## src/rtl/instruction_fetch.sv

```systemverilog
// instruction_fetch: program counter and single-outstanding instruction
// memory requester. Resolves unconditional jumps locally, accepts taken-branch
// redirects, and carries a one-entry skid buffer so a decode stall never loses
// a returned word.
module instruction_fetch #(
  parameter int INSTR_BITS   = 32,
  parameter int OP_CODE_BITS = 6,
  parameter int ADDR_BITS    = 16,
  parameter int RESET_PC     = 0,
  parameter int JUMP_OPCODE  = 15
) (
  input  logic                    clk,
  input  logic                    rst_n,
  output logic                    imem_req,
  output logic [ADDR_BITS-1:0]    imem_addr,
  input  logic                    imem_valid,
  input  logic [INSTR_BITS-1:0]   imem_data,
  input  logic                    stall,
  input  logic                    redirect,
  input  logic [ADDR_BITS-1:0]    redirect_addr,
  output logic                    instr_valid,
  output logic [OP_CODE_BITS-1:0] opcode,
  output logic [4:0]              rs,
  output logic [4:0]              rt,
  output logic [4:0]              rd,
  output logic [15:0]             imm,
  output logic [ADDR_BITS-1:0]    pc_out
);

  localparam logic [ADDR_BITS-1:0]    RESET_ADDR = ADDR_BITS'(RESET_PC);
  localparam logic [OP_CODE_BITS-1:0] JUMP_OP    = OP_CODE_BITS'(JUMP_OPCODE);
  localparam logic [ADDR_BITS-1:0]    PC_STEP    = {{(ADDR_BITS-1){1'b0}}, 1'b1};
  localparam logic [ADDR_BITS-1:0]    ADDR_ZERO  = {ADDR_BITS{1'b0}};
  localparam logic [INSTR_BITS-1:0]   WORD_ZERO  = {INSTR_BITS{1'b0}};

  // FETCH issues a request, WAIT expects its response, HOLD parks a word in
  // the skid slot behind a stalled output, DROP swallows a response that a
  // redirect made stale.
  typedef enum logic [1:0] {
    FETCH = 2'd0,
    WAIT  = 2'd1,
    HOLD  = 2'd2,
    DROP  = 2'd3
  } state_t;

  state_t                  state_r;
  state_t                  state_s;
  logic [ADDR_BITS-1:0]    pc_r;
  logic [ADDR_BITS-1:0]    pc_s;
  logic                    out_valid_r;
  logic                    out_valid_s;
  logic [INSTR_BITS-1:0]   out_word_r;
  logic [INSTR_BITS-1:0]   out_word_s;
  logic [ADDR_BITS-1:0]    out_pc_r;
  logic [ADDR_BITS-1:0]    out_pc_s;
  logic [INSTR_BITS-1:0]   skid_word_r;
  logic [INSTR_BITS-1:0]   skid_word_s;
  logic [ADDR_BITS-1:0]    skid_pc_r;
  logic [ADDR_BITS-1:0]    skid_pc_s;
  logic                    consumed_s;
  logic                    is_jump_s;
  logic [ADDR_BITS-1:0]    pc_inc_s;

  // Decode takes the presented word on any cycle it is live and not stalled.
  assign consumed_s = out_valid_r && !stall;
  assign is_jump_s  = (imem_data[INSTR_BITS-1 -: OP_CODE_BITS] == JUMP_OP);
  // Natural truncation gives the wrap from the top address back to zero.
  assign pc_inc_s   = pc_r + PC_STEP;

  // The request is a pure function of state so it goes out in the same cycle
  // the FSM enters FETCH; a redirect in that cycle cancels it.
  assign imem_req  = rst_n && !redirect && (state_r == FETCH);
  assign imem_addr = pc_r;

  assign instr_valid = out_valid_r;
  assign opcode      = out_word_r[INSTR_BITS-1 -: OP_CODE_BITS];
  assign rs          = out_word_r[25:21];
  assign rt          = out_word_r[20:16];
  assign rd          = out_word_r[15:11];
  assign imm         = out_word_r[15:0];
  assign pc_out      = out_pc_r;

  // Next-state and datapath update; redirect overrides every other event.
  always_comb begin
    state_s     = state_r;
    pc_s        = pc_r;
    out_valid_s = consumed_s ? 1'b0 : out_valid_r;
    out_word_s  = out_word_r;
    out_pc_s    = out_pc_r;
    skid_word_s = skid_word_r;
    skid_pc_s   = skid_pc_r;
    if (redirect) begin
      pc_s        = redirect_addr;
      out_valid_s = 1'b0;
      skid_word_s = WORD_ZERO;
      skid_pc_s   = ADDR_ZERO;
      case (state_r)
        FETCH:   state_s = FETCH;
        WAIT:    state_s = imem_valid ? FETCH : DROP;
        HOLD:    state_s = FETCH;
        DROP:    state_s = DROP;
        default: state_s = FETCH;
      endcase
    end else begin
      case (state_r)
        FETCH: begin
          state_s = WAIT;
        end
        WAIT: begin
          if (imem_valid) begin
            state_s = FETCH;
            if (is_jump_s) begin
              // Jumps never reach decode; only the PC moves.
              pc_s = imem_data[ADDR_BITS-1:0];
            end else if (!out_valid_r || !stall) begin
              out_valid_s = 1'b1;
              out_word_s  = imem_data;
              out_pc_s    = pc_r;
              pc_s        = pc_inc_s;
            end else begin
              skid_word_s = imem_data;
              skid_pc_s   = pc_r;
              pc_s        = pc_inc_s;
              state_s     = HOLD;
            end
          end else begin
            state_s = WAIT;
          end
        end
        HOLD: begin
          if (consumed_s) begin
            out_valid_s = 1'b1;
            out_word_s  = skid_word_r;
            out_pc_s    = skid_pc_r;
            state_s     = FETCH;
          end else begin
            state_s = HOLD;
          end
        end
        DROP: begin
          state_s = imem_valid ? FETCH : DROP;
        end
        default: begin
          state_s = FETCH;
        end
      endcase
    end
  end

  // FSM state register.
  always_ff @(posedge clk) begin
    if (!rst_n) begin
      state_r <= FETCH;
    end else begin
      state_r <= state_s;
    end
  end

  // PC, output slot and skid slot registers.
  always_ff @(posedge clk) begin
    if (!rst_n) begin
      pc_r        <= RESET_ADDR;
      out_valid_r <= 1'b0;
      out_word_r  <= WORD_ZERO;
      out_pc_r    <= ADDR_ZERO;
      skid_word_r <= WORD_ZERO;
      skid_pc_r   <= ADDR_ZERO;
    end else begin
      pc_r        <= pc_s;
      out_valid_r <= out_valid_s;
      out_word_r  <= out_word_s;
      out_pc_r    <= out_pc_s;
      skid_word_r <= skid_word_s;
      skid_pc_r   <= skid_pc_s;
    end
  end

endmodule

```

## config.mk

```make
export PLATFORM = asap7
export DESIGN_NAME = instruction_fetch
export DESIGN_NICKNAME = d
export VERILOG_FILES = /design/src/rtl/instruction_fetch.sv
export SDC_FILE = /design/constraint.sdc
export NUM_CORES = 1
export LEC_CHECK = 0
export ABC_CLOCK_PERIOD_IN_PS = 570
export BUFFER_PORTS_ARGS = -buffer_cell BUFx2_ASAP7_75t_R
export CORE_MARGIN = 0.5
export CORE_UTILIZATION = 34
export CORNER = BC
export DETAILED_ROUTE_END_ITERATION = 10
export GPL_TIMING_DRIVEN = 0
export SLEW_MARGIN = 10
export SYNTH_ARGS = -nofsm -noshare
export SYNTH_HDL_FRONTEND = slang
export SYNTH_SLANG_ARGS = --single-unit
```

## constraint.sdc

```tcl
# times in ps, capacitances in fF
create_clock -name clk -period 570 [get_ports clk]
set_input_delay 28.5 -clock clk [delete_from_list [all_inputs] [get_ports clk]]
set_output_delay 28.5 -clock clk [all_outputs]
set_load 1 [all_outputs]
```

==> metrics.txt, run 1 <==
vias in the first global route=6598; # rows=58; GRT overflow=0; die area=286.7 µm²; DIE WIDTH=16.93 µm; TritonCTS Buffers=17; clock share of power=0.489; fin cells=1011; I/O pin cnt=124; Cells after Synth=684; post-layout util=0.4363; share of layout cells above drive strength 1=0.5374; Min Clock Period, post-route=219.8 ps; Yosys top cell area share=0.3886; syn_area_per_cell=0.1262 µm²; Worst Hold Launch=imem_data[1]; Iter 0 DRT Violations=194; CP max FO=6; Routed Antenna Nets=0; Initial Util=0.3471; fin nets=935; Final Slew Violations=0; worst hold endpoint=skid_word_r[1]; Tcrit/Tclk final=0.3857; Worst Reg2Reg Path Length in Cells=5; Yosys warnings=1; first-pass GRT wire length=3516 µm; # DRC=0; Hold Path Class=in -> reg; Switching Share=0.2352; Synth Flop Type=DFFHQNx1; fillcell total=1329; Crit path arrival time=274 ps; P_sw=0.1945 mW; RR Endpoint=imem_addr[15]; flop2flop setup slack=350 ps; fmax=4.549 GHz; Syn Nets=737; asr flop ratio synth=0; worst skew pair latency=62 ps; Worst setup SP type=flop; Setup Skew=3.590 ps; CTS max path bufs=2; combinational share of power=0.127; flops & latches, synth=115; Placeable Area=248.6 µm²; Pre-antenna DRT Iters=4; sequential power share=0.384; Antenna Cells=0; synth cell count leaders=153 x OA211x2, 115 x DFFHQNx1, 105 x NAND2x1; CTS tree=done; dpl hpwl=1675 µm; Worst-path clk slew=11 ps; Final Hold Viols=0; Cell Area, Synth=86.30 µm²; worst-margin pin slew=48.46 ps; Synth area leader=DFFHQNx1; dpl cells=921; H-tree lvl count=4; Post-Route WL=2351 µm; pin count of the biggest net entering global routing=17; register area share after synthesis=0.3886; Crit Path Category=reg -> reg; Final GP Congestion=0.5608; CTS Root Cell=BUFx4; synth unique cells=36; status=finished clean; Crit. End Element=flop; setup TNS=0 ps; RR Startpoint=imem_addr[1]; number of max-cap violations=0; most common cell in the netlist=OA211x2; via count=7359; Die Height=16.93 µm; Synth-to-Final Area Change=25.70%; wire length per cell=2.325 µm; final setup fails=0; RSZ-0062 raised after global routing=false; ranking of synthesized cells by area=DFFHQNx1 39%, OA211x2 21%, NAND2x1 11%; Tot GR Track Use=0.09967; IO buf count=121; Max VDD drop=2.480 mV; Worst Path Required=624 ps; Clock Sink Count=115; PwrDens=7622 nW/µm²; internal power=0.6322 mW; routed vias/inst=7.279; worst rel slew slack=0.8486; Min-Delay Path Depth=3; P_leak=75.15 nW
-- area by class of cell --
cell class	count	area, µm²	area share
inverter	72	3.164	0.02917
timing repair buffer	179	13.05	0.1203
clock buffer	28	5.424	0.05000
tap	116	3.383	0.03118
clock inverter	4	0.3208	0.002957
buffer	73	5.919	0.05457
multi-input combinational	424	43.68	0.4027
sequential	115	33.53	0.3091
-- critical path, stage by stage (launching register included) --
cell and delay (ps):
DFFHQNx1 49, OR5x1 49, OR4x2 45, OR5x1 38, OAI21x1 7, OA211x2 20
-- cell usage in the layout, fill, tap and decap left out, drive strengths merged, types with 2 or more instances in the layout --
master	instances
AND2	8
AND3	7
AND4	4
AO21	69
AO221	8
AO32	7
AO33	2
BUF	280
DFFHQN	115
INV	76
NAND2	106
NOR2	6
OA21	18
OA211	153
OAI21	4
OR2	4
OR3	11
OR4	6
OR5	3
XNOR2	2
-- metrics by stage --
stage	power, mW	worst slack, ps	hold WS [ps]	instance area [µm²]
after detailed placement	0.4230	347.8	52.62	98.50
after CTS	0.8267	350.6	0.04988	107.9
after global placement	0.4229	348.7	52.59	98.50
after floorplan	0.3937	362.0	39.21	86.30
after global routing	0.8440	349.0	0.00008327	108.5
final	0.8268	350.2	2.820	108.5
-- worst max path at each step --
| stage | start | end | slack [ps] | depth (start not counted) |
|---|---|---|---|---|
| 2_1_floorplan | imem_addr[1] | imem_addr[15] | 362 | 5 |
| 3_3_place_gp | imem_data[27] | pc_out[7] | 349 | 9 |
| 3_5_place_dp | imem_addr[1] | imem_addr[15] | 348 | 5 |
| 4_1_cts | imem_addr[1] | imem_addr[15] | 351 | 5 |
| 5_1_grt | imem_addr[1] | imem_addr[15] | 349 | 5 |
| 6_report | imem_addr[1] | imem_addr[15] | 350 | 5 |
-- power groups by stage --
stage / clock, mW / sequential [mW] / combinational, mW
final: 0.404 / 0.318 / 0.105
after global routing: 0.416 / 0.318 / 0.110
after CTS: 0.405 / 0.318 / 0.104
after detailed placement: 0 / 0.327 / 0.0961
after global placement: 0 / 0.327 / 0.0960
after floorplan: 0 / 0.326 / 0.0674
-- state kept, by name, indices dropped and copies added (netlist names) --
name / flops
skid_pc_r: 16
imem_addr: 16
instr_valid: 1
out_word_r: 32
pc_out: 16
state_r: 2
skid_word_r: 32
-- metal layers --
metal | routed length [µm] | part of all wire | GRT usage
M5 | 60 | 0.026 | 0.02403
M2 | 957 | 0.41 | 0.2469
M4 | 227 | 0.097 | 0.02835
M3 | 1105 | 0.47 | 0.1896
M7 | 0 | 0 | 0
M6 | 0 | 0 | 0
-- logic make-up (layout without fill, tap and decap cells) --
group | Yosys count | after routing | share of synthesized area
flip-flops | 115 | 115 | 0.3886
buffers and inverters | 145 | 356 | 0.1053
AND/OR/NAND/NOR | 158 | 158 | 0.1676
XOR/XNOR | 2 | 2 | 0.003717
AO/OA/AOI/OAI | 264 | 264 | 0.3349
-- timing repair --
action	CTS	global route
hold endpoints to repair	43	8
hold buffers	50	8
endpoints found under the setup margin	0	0
gates resized for setup	0	0
setup buffers	0	0
No activity file was read; power rests on OpenSTA's default activity.
==> run 2, diff against run 1 <==
--- a/config.mk
+++ b/config.mk
@@ -5,7 +5,7 @@
 export SDC_FILE = /design/constraint.sdc
 export NUM_CORES = 1
 export LEC_CHECK = 0
-export ABC_CLOCK_PERIOD_IN_PS = 570
+export ABC_CLOCK_PERIOD_IN_PS = 180
 export BUFFER_PORTS_ARGS = -buffer_cell BUFx2_ASAP7_75t_R
 export CORE_MARGIN = 0.5
 export CORE_UTILIZATION = 34
==> constraint.sdc (replaced) <==
# times in ps, capacitances in fF
create_clock -name clk -period 180 [get_ports clk]
set_input_delay 9 -clock clk [delete_from_list [all_inputs] [get_ports clk]]
set_output_delay 9 -clock clk [all_outputs]
set_load 1 [all_outputs]
==> run 2 against run 1 <==
Effect of this change:
- the run now ends with setup timing unresolved
- via count increased by 8.9%
- die area unchanged
- clock skew increased by 1.4 ps
- maximum frequency increased by 13%
- total power increased to 3.3 times the previous value
- routed wire length increased by 9.0%
- register-to-register slack got worse by 370 ps
- final cell count increased by 12%
- combinational power increased to 4.0 times the previous value
- design area increased by 13%
- sequential share of layout area decreased by 3.6 points
- critical path type unchanged
==> metrics.txt, run 2 (same netlist as run 1, synthesis figures left out) <==
worst rel slew slack=0.8474 (-0.001184); pin count of the biggest net entering global routing=17 (unchanged); GRT overflow=0 (unchanged); # DRC=0 (unchanged); setup TNS=-883.1 ps (-883.1 ps); TritonCTS Buffers=17 (unchanged); Setup Skew=4.942 ps (+1.352 ps); first-pass GRT wire length=3826 µm (+8.8%); I/O pin cnt=124 (unchanged); Routed Antenna Nets=0 (unchanged); Setup Slack @ Placement=-30.71 ps (-378.5 ps); failing checks=setup timing; Reg area=33.58 µm² (+0.13%); Iter 0 DRT Violations=207 (+6.7%); via count=8017 (+8.9%); Final Slew Violations=0 (unchanged); CTS tree=done; Initial Util=0.3471 (unchanged); Final GP Congestion=0.5692 (+1.5%); top flop regs=out_word_r: 32 flops, skid_word_r: 32 flops; dpl hpwl=1677 µm (+0.12%); DP Area=99.58 µm² (+1.1%); WL M3=1211 µm (+9.6%); die area=286.7 µm² (unchanged); fillcell total=1325 (-0.30%); Worst-path clk slew=11 ps (about the same); Tcrit/Tclk final=1.085 (+0.6988); Clock Sink Count=115 (unchanged); most frequent cells in the layout=300 x BUFx2, 153 x OA211x2, 112 x DFFHQNx1, 92 x NAND2x1, 69 x INVx1; PwrDens=22030 nW/µm² (+190%); H-tree lvl count=4 (unchanged); Max VDD drop=7.293 mV (+190%); Crit Path Category=reg -> reg; Pre-antenna DRT Iters=4 (unchanged); post-layout util=0.4947 (+0.05835); IO buf count=121 (unchanged); Min-Delay Path Depth=5 (+2); Antenna Cells=0 (unchanged); Die Height=16.93 µm (unchanged); final setup fails=105 (+105); routed wire length on M4=242 µm (+6.6%); wire length per cell=2.256 µm (-3.0%); Placeable Area=248.6 µm² (unchanged); Min Clock Period, post-route=195.2 ps (-24.62 ps); post-route setup slack=-15.21 ps (-365.4 ps); CTS max path bufs=2 (unchanged); CP max FO=4 (-2); Crit path arrival time=248 ps (-26 ps); fmax=5.123 GHz (+13%); CTS Root Cell=BUFx4; routed vias/inst=7.057 (-3.0%); Hold Path Class=in -> reg; routed length on M2=1039 µm (+8.6%); Final Hold Viols=0 (unchanged); Crit. End Element=flop; status=finished, violations left; multi-input logic area=44.53 µm² (+1.9%); vias in the first global route=7269 (+10%); Worst Path Required=233 ps (-391 ps); Post-Route WL=2563 µm (+9.0%); # rows=58 (unchanged); most common cell after layout, fill and taps aside=BUFx2; number of max-cap violations=0 (unchanged); fin area=123.0 µm² (+13%); Worst setup SP type=flop; P_leak=94.03 nW (+25%); Worst Reg2Reg Path Length in Cells=6 (+1); worst-margin pin slew=48.84 ps (+0.3787 ps); Tot GR Track Use=0.1078 (+0.008179); share of layout cells above drive strength 1=0.6147 (+0.07728); Synth-to-Final Area Change=42.51%; worst skew pair latency=63 ps (about the same); fin nets=1060 (+13%); DIE WIDTH=16.93 µm (unchanged); RSZ-0062 raised after global routing=true
==> run 2: cell types whose count changed in the layout (fill, tap and decap cells not counted), moves of 10 or more <==
| cell | previous run | this run |
|---|---|---|
| BUFx12f | 0 | 10 |
| BUFx6f | 5 | 34 |
| NAND2x1 | 105 | 92 |
| NAND2x2 | 1 | 14 |
| BUFx3 | 13 | 34 |
| BUFx2 | 236 | 300 |
==> run 2: path summary, 6_finish.rpt <==
path                    startpoint        endpoint  slack, ps
setup / recovery      imem_addr[2]    imem_addr[7]        -15
hold / removal    redirect_addr[3]    imem_addr[3]          3
setup reg to reg      imem_addr[2]    imem_addr[7]        -15
hold reg to reg     skid_word_r[7]  skid_word_r[7]         58
==> run 2: final cells by class <==
cell class | count | area share
plain buffers | 71 | 0.06402
clock buffers | 28 | 0.04446
clock inverters | 4 | 0.002608
inverters | 72 | 0.02632
multi-input cells | 424 | 0.3621
flip-flops and latches | 115 | 0.2730
well taps | 116 | 0.02750
repair buffers | 306 | 0.2000
==> run 2: where the power goes <==
| group | internal (mW) | switching [mW] |
|---|---|---|
| logic | 0.226 | 0.190 |
| registers | 0.993 | 0.0124 |
| clock network | 0.851 | 0.436 |
==> run 2: per-layer routing <==
metal  track usage  up-vias  share of wire
M1               -     3071              -
M2          0.2587     4321           0.41
M3          0.2146      533           0.47
M4         0.02574       92          0.094
M5         0.02773        0          0.027
M6               0        0              0
M7               0        -              0
==> run 2: critical path, cell delays in order, from the launching register on <==
cell      delay (ps)
DFFHQNx1          44
OR5x1             40
BUFx3             18
OR3x4             32
OR3x1             22
NAND2x1            8
AO33x2            23
==> run 2: through the flow <==
step | instances | power (mW) | hold slack, ps
after floorplan | 684 | 1.248 | 19.71
after global placement | 921 | 1.341 | 32.94
after detailed placement | 921 | 1.341 | 32.72
after CTS | 1127 | 2.699 | 0.6930
after global routing | 1136 | 2.763 | 0.8406
final | 1136 | 2.710 | 2.968
==> run 2: what timing repair did <==
item,4_1_cts,5_1_grt
hold buffers,138,0
endpoints found under the setup margin,105,112
endpoints found under the hold margin,83,0
gates cloned,8,5
pin swaps,29,23
gates resized for setup,59,46
setup buffers,28,7
==> run 3, diff against run 2 <==
--- a/config.mk
+++ b/config.mk
@@ -12,6 +12,7 @@
 export CORNER = BC
 export DETAILED_ROUTE_END_ITERATION = 10
 export GPL_TIMING_DRIVEN = 0
+export REMOVE_ABC_BUFFERS = 1
 export SLEW_MARGIN = 10
 export SYNTH_ARGS = -nofsm -noshare
 export SYNTH_HDL_FRONTEND = slang
==> run 3 against run 2 <==
Effect of this change:
- sequential power about the same
- clock skew is 1.3 ps lower
- largest power group unchanged
- the run still ends with setup timing unresolved
- clock power shrank 5%
- register-to-register slack worse by 8 ps
- via count fell by 2.6%
- routed wire length fell by 2.7%
- global-route usage fell by 0.84 points
- maximum frequency is 4.1% lower
- total power is 2.4% lower
- die area is the same
- combinational power decreased by 1%
- critical path type unchanged
- first-iteration DRC count shrank 19%
==> metrics.txt, run 3 (same netlist as run 1, synthesis figures left out) <==
most used cell, CP=NAND2x2; Final Slew Violations=0 (unchanged); cell family with most CP delay=simple AND/OR/NAND/NOR gates; setup TNS=-1547 ps (-663.6 ps); dpl cells=858 (-6.8%); Routed Antenna Nets=0 (unchanged); post-route setup slack=-23.51 ps (-8.297 ps); worst rel slew slack=0.3917 (-0.4557); Crit path depth=7 (+1); number of max-cap violations=0 (unchanged); Min Clock Period, post-route=203.5 ps (+8.297 ps); Pre-antenna DRT Iters=4 (unchanged); fin nets=1020 (-3.8%); DP Area=94.96 µm² (-4.6%); top flop regs=out_word_r: 32 flops, skid_word_r: 32 flops; worst path cell trace=NAND2x2 > OR2x6 > OR4x2 > BUFx6f > BUFx16f > NAND2x2 > OA211x2; Worst Path Required=232 ps (about the same); H-tree lvl count=4 (unchanged); Hold Path Class=in -> reg; Iter 0 DRT Violations=167 (-19%); most frequent cells in the layout=255 x BUFx2, 153 x OA211x2, 111 x DFFHQNx1, 85 x NAND2x1, 67 x INVx1; fin cells=1096 (-3.5%); final setup fails=106 (+0.95%); status=finished, violations left; RSZ-0062 raised after global routing=true; sequential power share=0.381 (+0.010); Setup crit end=skid_word_r[24]; GRT overflow=0 (unchanged); Switching Share=0.2406 (+0.004778); Crit. End Element=flop; Total Power=2.644 mW (-2.4%); CTS Root Cell=BUFx4; Slowest-stage cell, CP=DFFHQNx2; combinational share of power=0.156 (+0.002); Placeable Area=248.6 µm² (unchanged); PwrDens=21770 nW/µm² (-1.2%); Setup Skew=3.677 ps (-1.265 ps); P_leak=92.70 nW (-1.4%); post-layout util=0.4884 (-0.006275); fmax=4.914 GHz (-4.1%); Synth-to-Final Area Change=40.70%; Worst-path clk slew=11 ps (about the same); fin area=121.4 µm² (-1.3%); P_sw=0.6361 mW (-0.46%); I/O pin cnt=124 (unchanged); Clock Sink Count=115 (unchanged); dpl hpwl=1234 µm (-26%); Final GP Congestion=0.5097 (-10%); # DRC=0 (unchanged); die area=286.7 µm² (unchanged); worst-margin pin slew=194.7 ps (+145.8 ps); Top Layer Used=M5; CP max FO=19 (+15); flop2flop setup slack=-24 ps (-8 ps); internal power=2.008 mW (-3.0%); CTS max path bufs=2 (unchanged); via count=7805 (-2.6%); RR Endpoint=skid_word_r[24]; Critical Path Max Stage Delay=46 ps (+2 ps); share of layout cells above drive strength 1=0.6102 (-0.004502); Die Height=16.93 µm (unchanged); Crit path arrival time=256 ps (+8 ps); Max VDD drop=6.746 mV (-7.5%); TritonCTS Buffers=17 (unchanged); Antenna Cells=0 (unchanged); # rows=58 (unchanged); CTS tree=done; first-pass GRT wire length=3575 µm (-6.6%); IO buf count=123 (+1.7%); worst skew pair latency=61 ps (-2 ps); vias in the first global route=6980 (-4.0%); Initial Util=0.3471 (unchanged); wire length per cell=2.275 µm (+0.82%); routed vias/inst=7.121 (+0.91%); clock share of power=0.463 (-0.012); Worst setup SP type=flop; Tcrit/Tclk final=1.131 (+0.04609); Tot GR Track Use=0.09944 (-0.008408); Final Hold Viols=0 (unchanged); Worst Reg2Reg Path Length in Cells=7 (+1); pin count of the biggest net entering global routing=119 (+102); DIE WIDTH=16.93 µm (unchanged); RR Startpoint=state_r[1]; Post-Route WL=2493 µm (-2.7%); Crit Path Category=reg -> reg; most common cell after layout, fill and taps aside=BUFx2; routed length on M2=1069 µm (+2.9%); failing checks=setup timing; WL M3=1188 µm (-1.9%); Crit. Startpoint=state_r[1]; crit path buf inv count=2 (+1); routed wire length on M4=181 µm (-25%)
-- run 3: changes by cell type in the layout (fill, tap and decap cells not counted), moves of 2 or more --
cell | before | now
INVx1 | 69 | 67
NAND2x2 | 14 | 21
BUFx12f | 10 | 12
INVx3 | 3 | 5
OR4x2 | 2 | 4
BUFx6f | 34 | 17
NAND2x1 | 92 | 85
BUFx16f | 0 | 5
BUFx2 | 300 | 255
BUFx3 | 34 | 41
AND2x4 | 0 | 2
-- run 3: how the worst min path moves through the flow --
stage	to	cells after the start	slack, ps	start
2_1_floorplan	imem_addr[10]	1	8	rst_n
3_3_place_gp	skid_word_r[17]	2	33	imem_data[17]
3_5_place_dp	skid_word_r[20]	2	33	imem_data[20]
4_1_cts	imem_addr[2]	5	0.1	redirect_addr[2]
5_1_grt	imem_addr[2]	5	0.03	redirect_addr[2]
6_report	imem_addr[2]	5	1	redirect_addr[2]
-- run 3: through the flow --
stage / setup WS, ps / hold WS (ps)
floorplan: -307.6 / 8.462
global placement: -460.4 / 32.71
detailed placement: -168.2 / 32.72
CTS: -18.38 / 0.1049
global route: -26.63 / 0.02681
finish: -23.51 / 1.329
-- run 3: final cells by class --
class                           count  area, µm²
Sequential cell                   115      33.59
Clock inverter                      5     0.3937
Tap cell                          116      3.383
Clock buffer                       27      5.074
Multi-Input combinational cell    430      45.88
Timing Repair Buffer              331      29.83
Fill cell                        1317      127.2
Inverter                           72      3.266
-- run 3: layer usage --
layer / up-vias / global-route usage
M6: 0 / 0
M3: 416 / 0.2013
M5: 0 / 0.01877
M4: 78 / 0.02119
M1: 3001 / -
M2: 4310 / 0.2428
M7: - / 0
-- run 3: power groups by stage --
stage / logic [mW] / clock network, mW / registers [mW]
2_1_floorplan: 0.183 / 0 / 1.04
3_3_place_gp: 0.287 / 0 / 1.04
3_5_place_dp: 0.283 / 0 / 1.04
4_1_cts: 0.393 / 1.24 / 1.01
5_1_grt: 0.430 / 1.27 / 1.01
6_report: 0.413 / 1.22 / 1.01
-- run 3: worst reg2reg max path: stages, from the launching register on --
cell and delay, ps:
DFFHQNx2 46, NAND2x2 12, OR2x6 22, OR4x2 33
BUFx6f 18, BUFx16f 16, NAND2x2 28, OA211x2 20
-- run 3: repair_timing --
action / 4_1_cts / 5_1_grt
setup endpoints to repair: 112 / 112
pin swaps: 30 / 48
hold buffers: 130 / 1
gates cloned: 11 / 12
resized for setup: 53 / 52
hold endpoints to repair: 83 / 1
setup buffers: 37 / 19
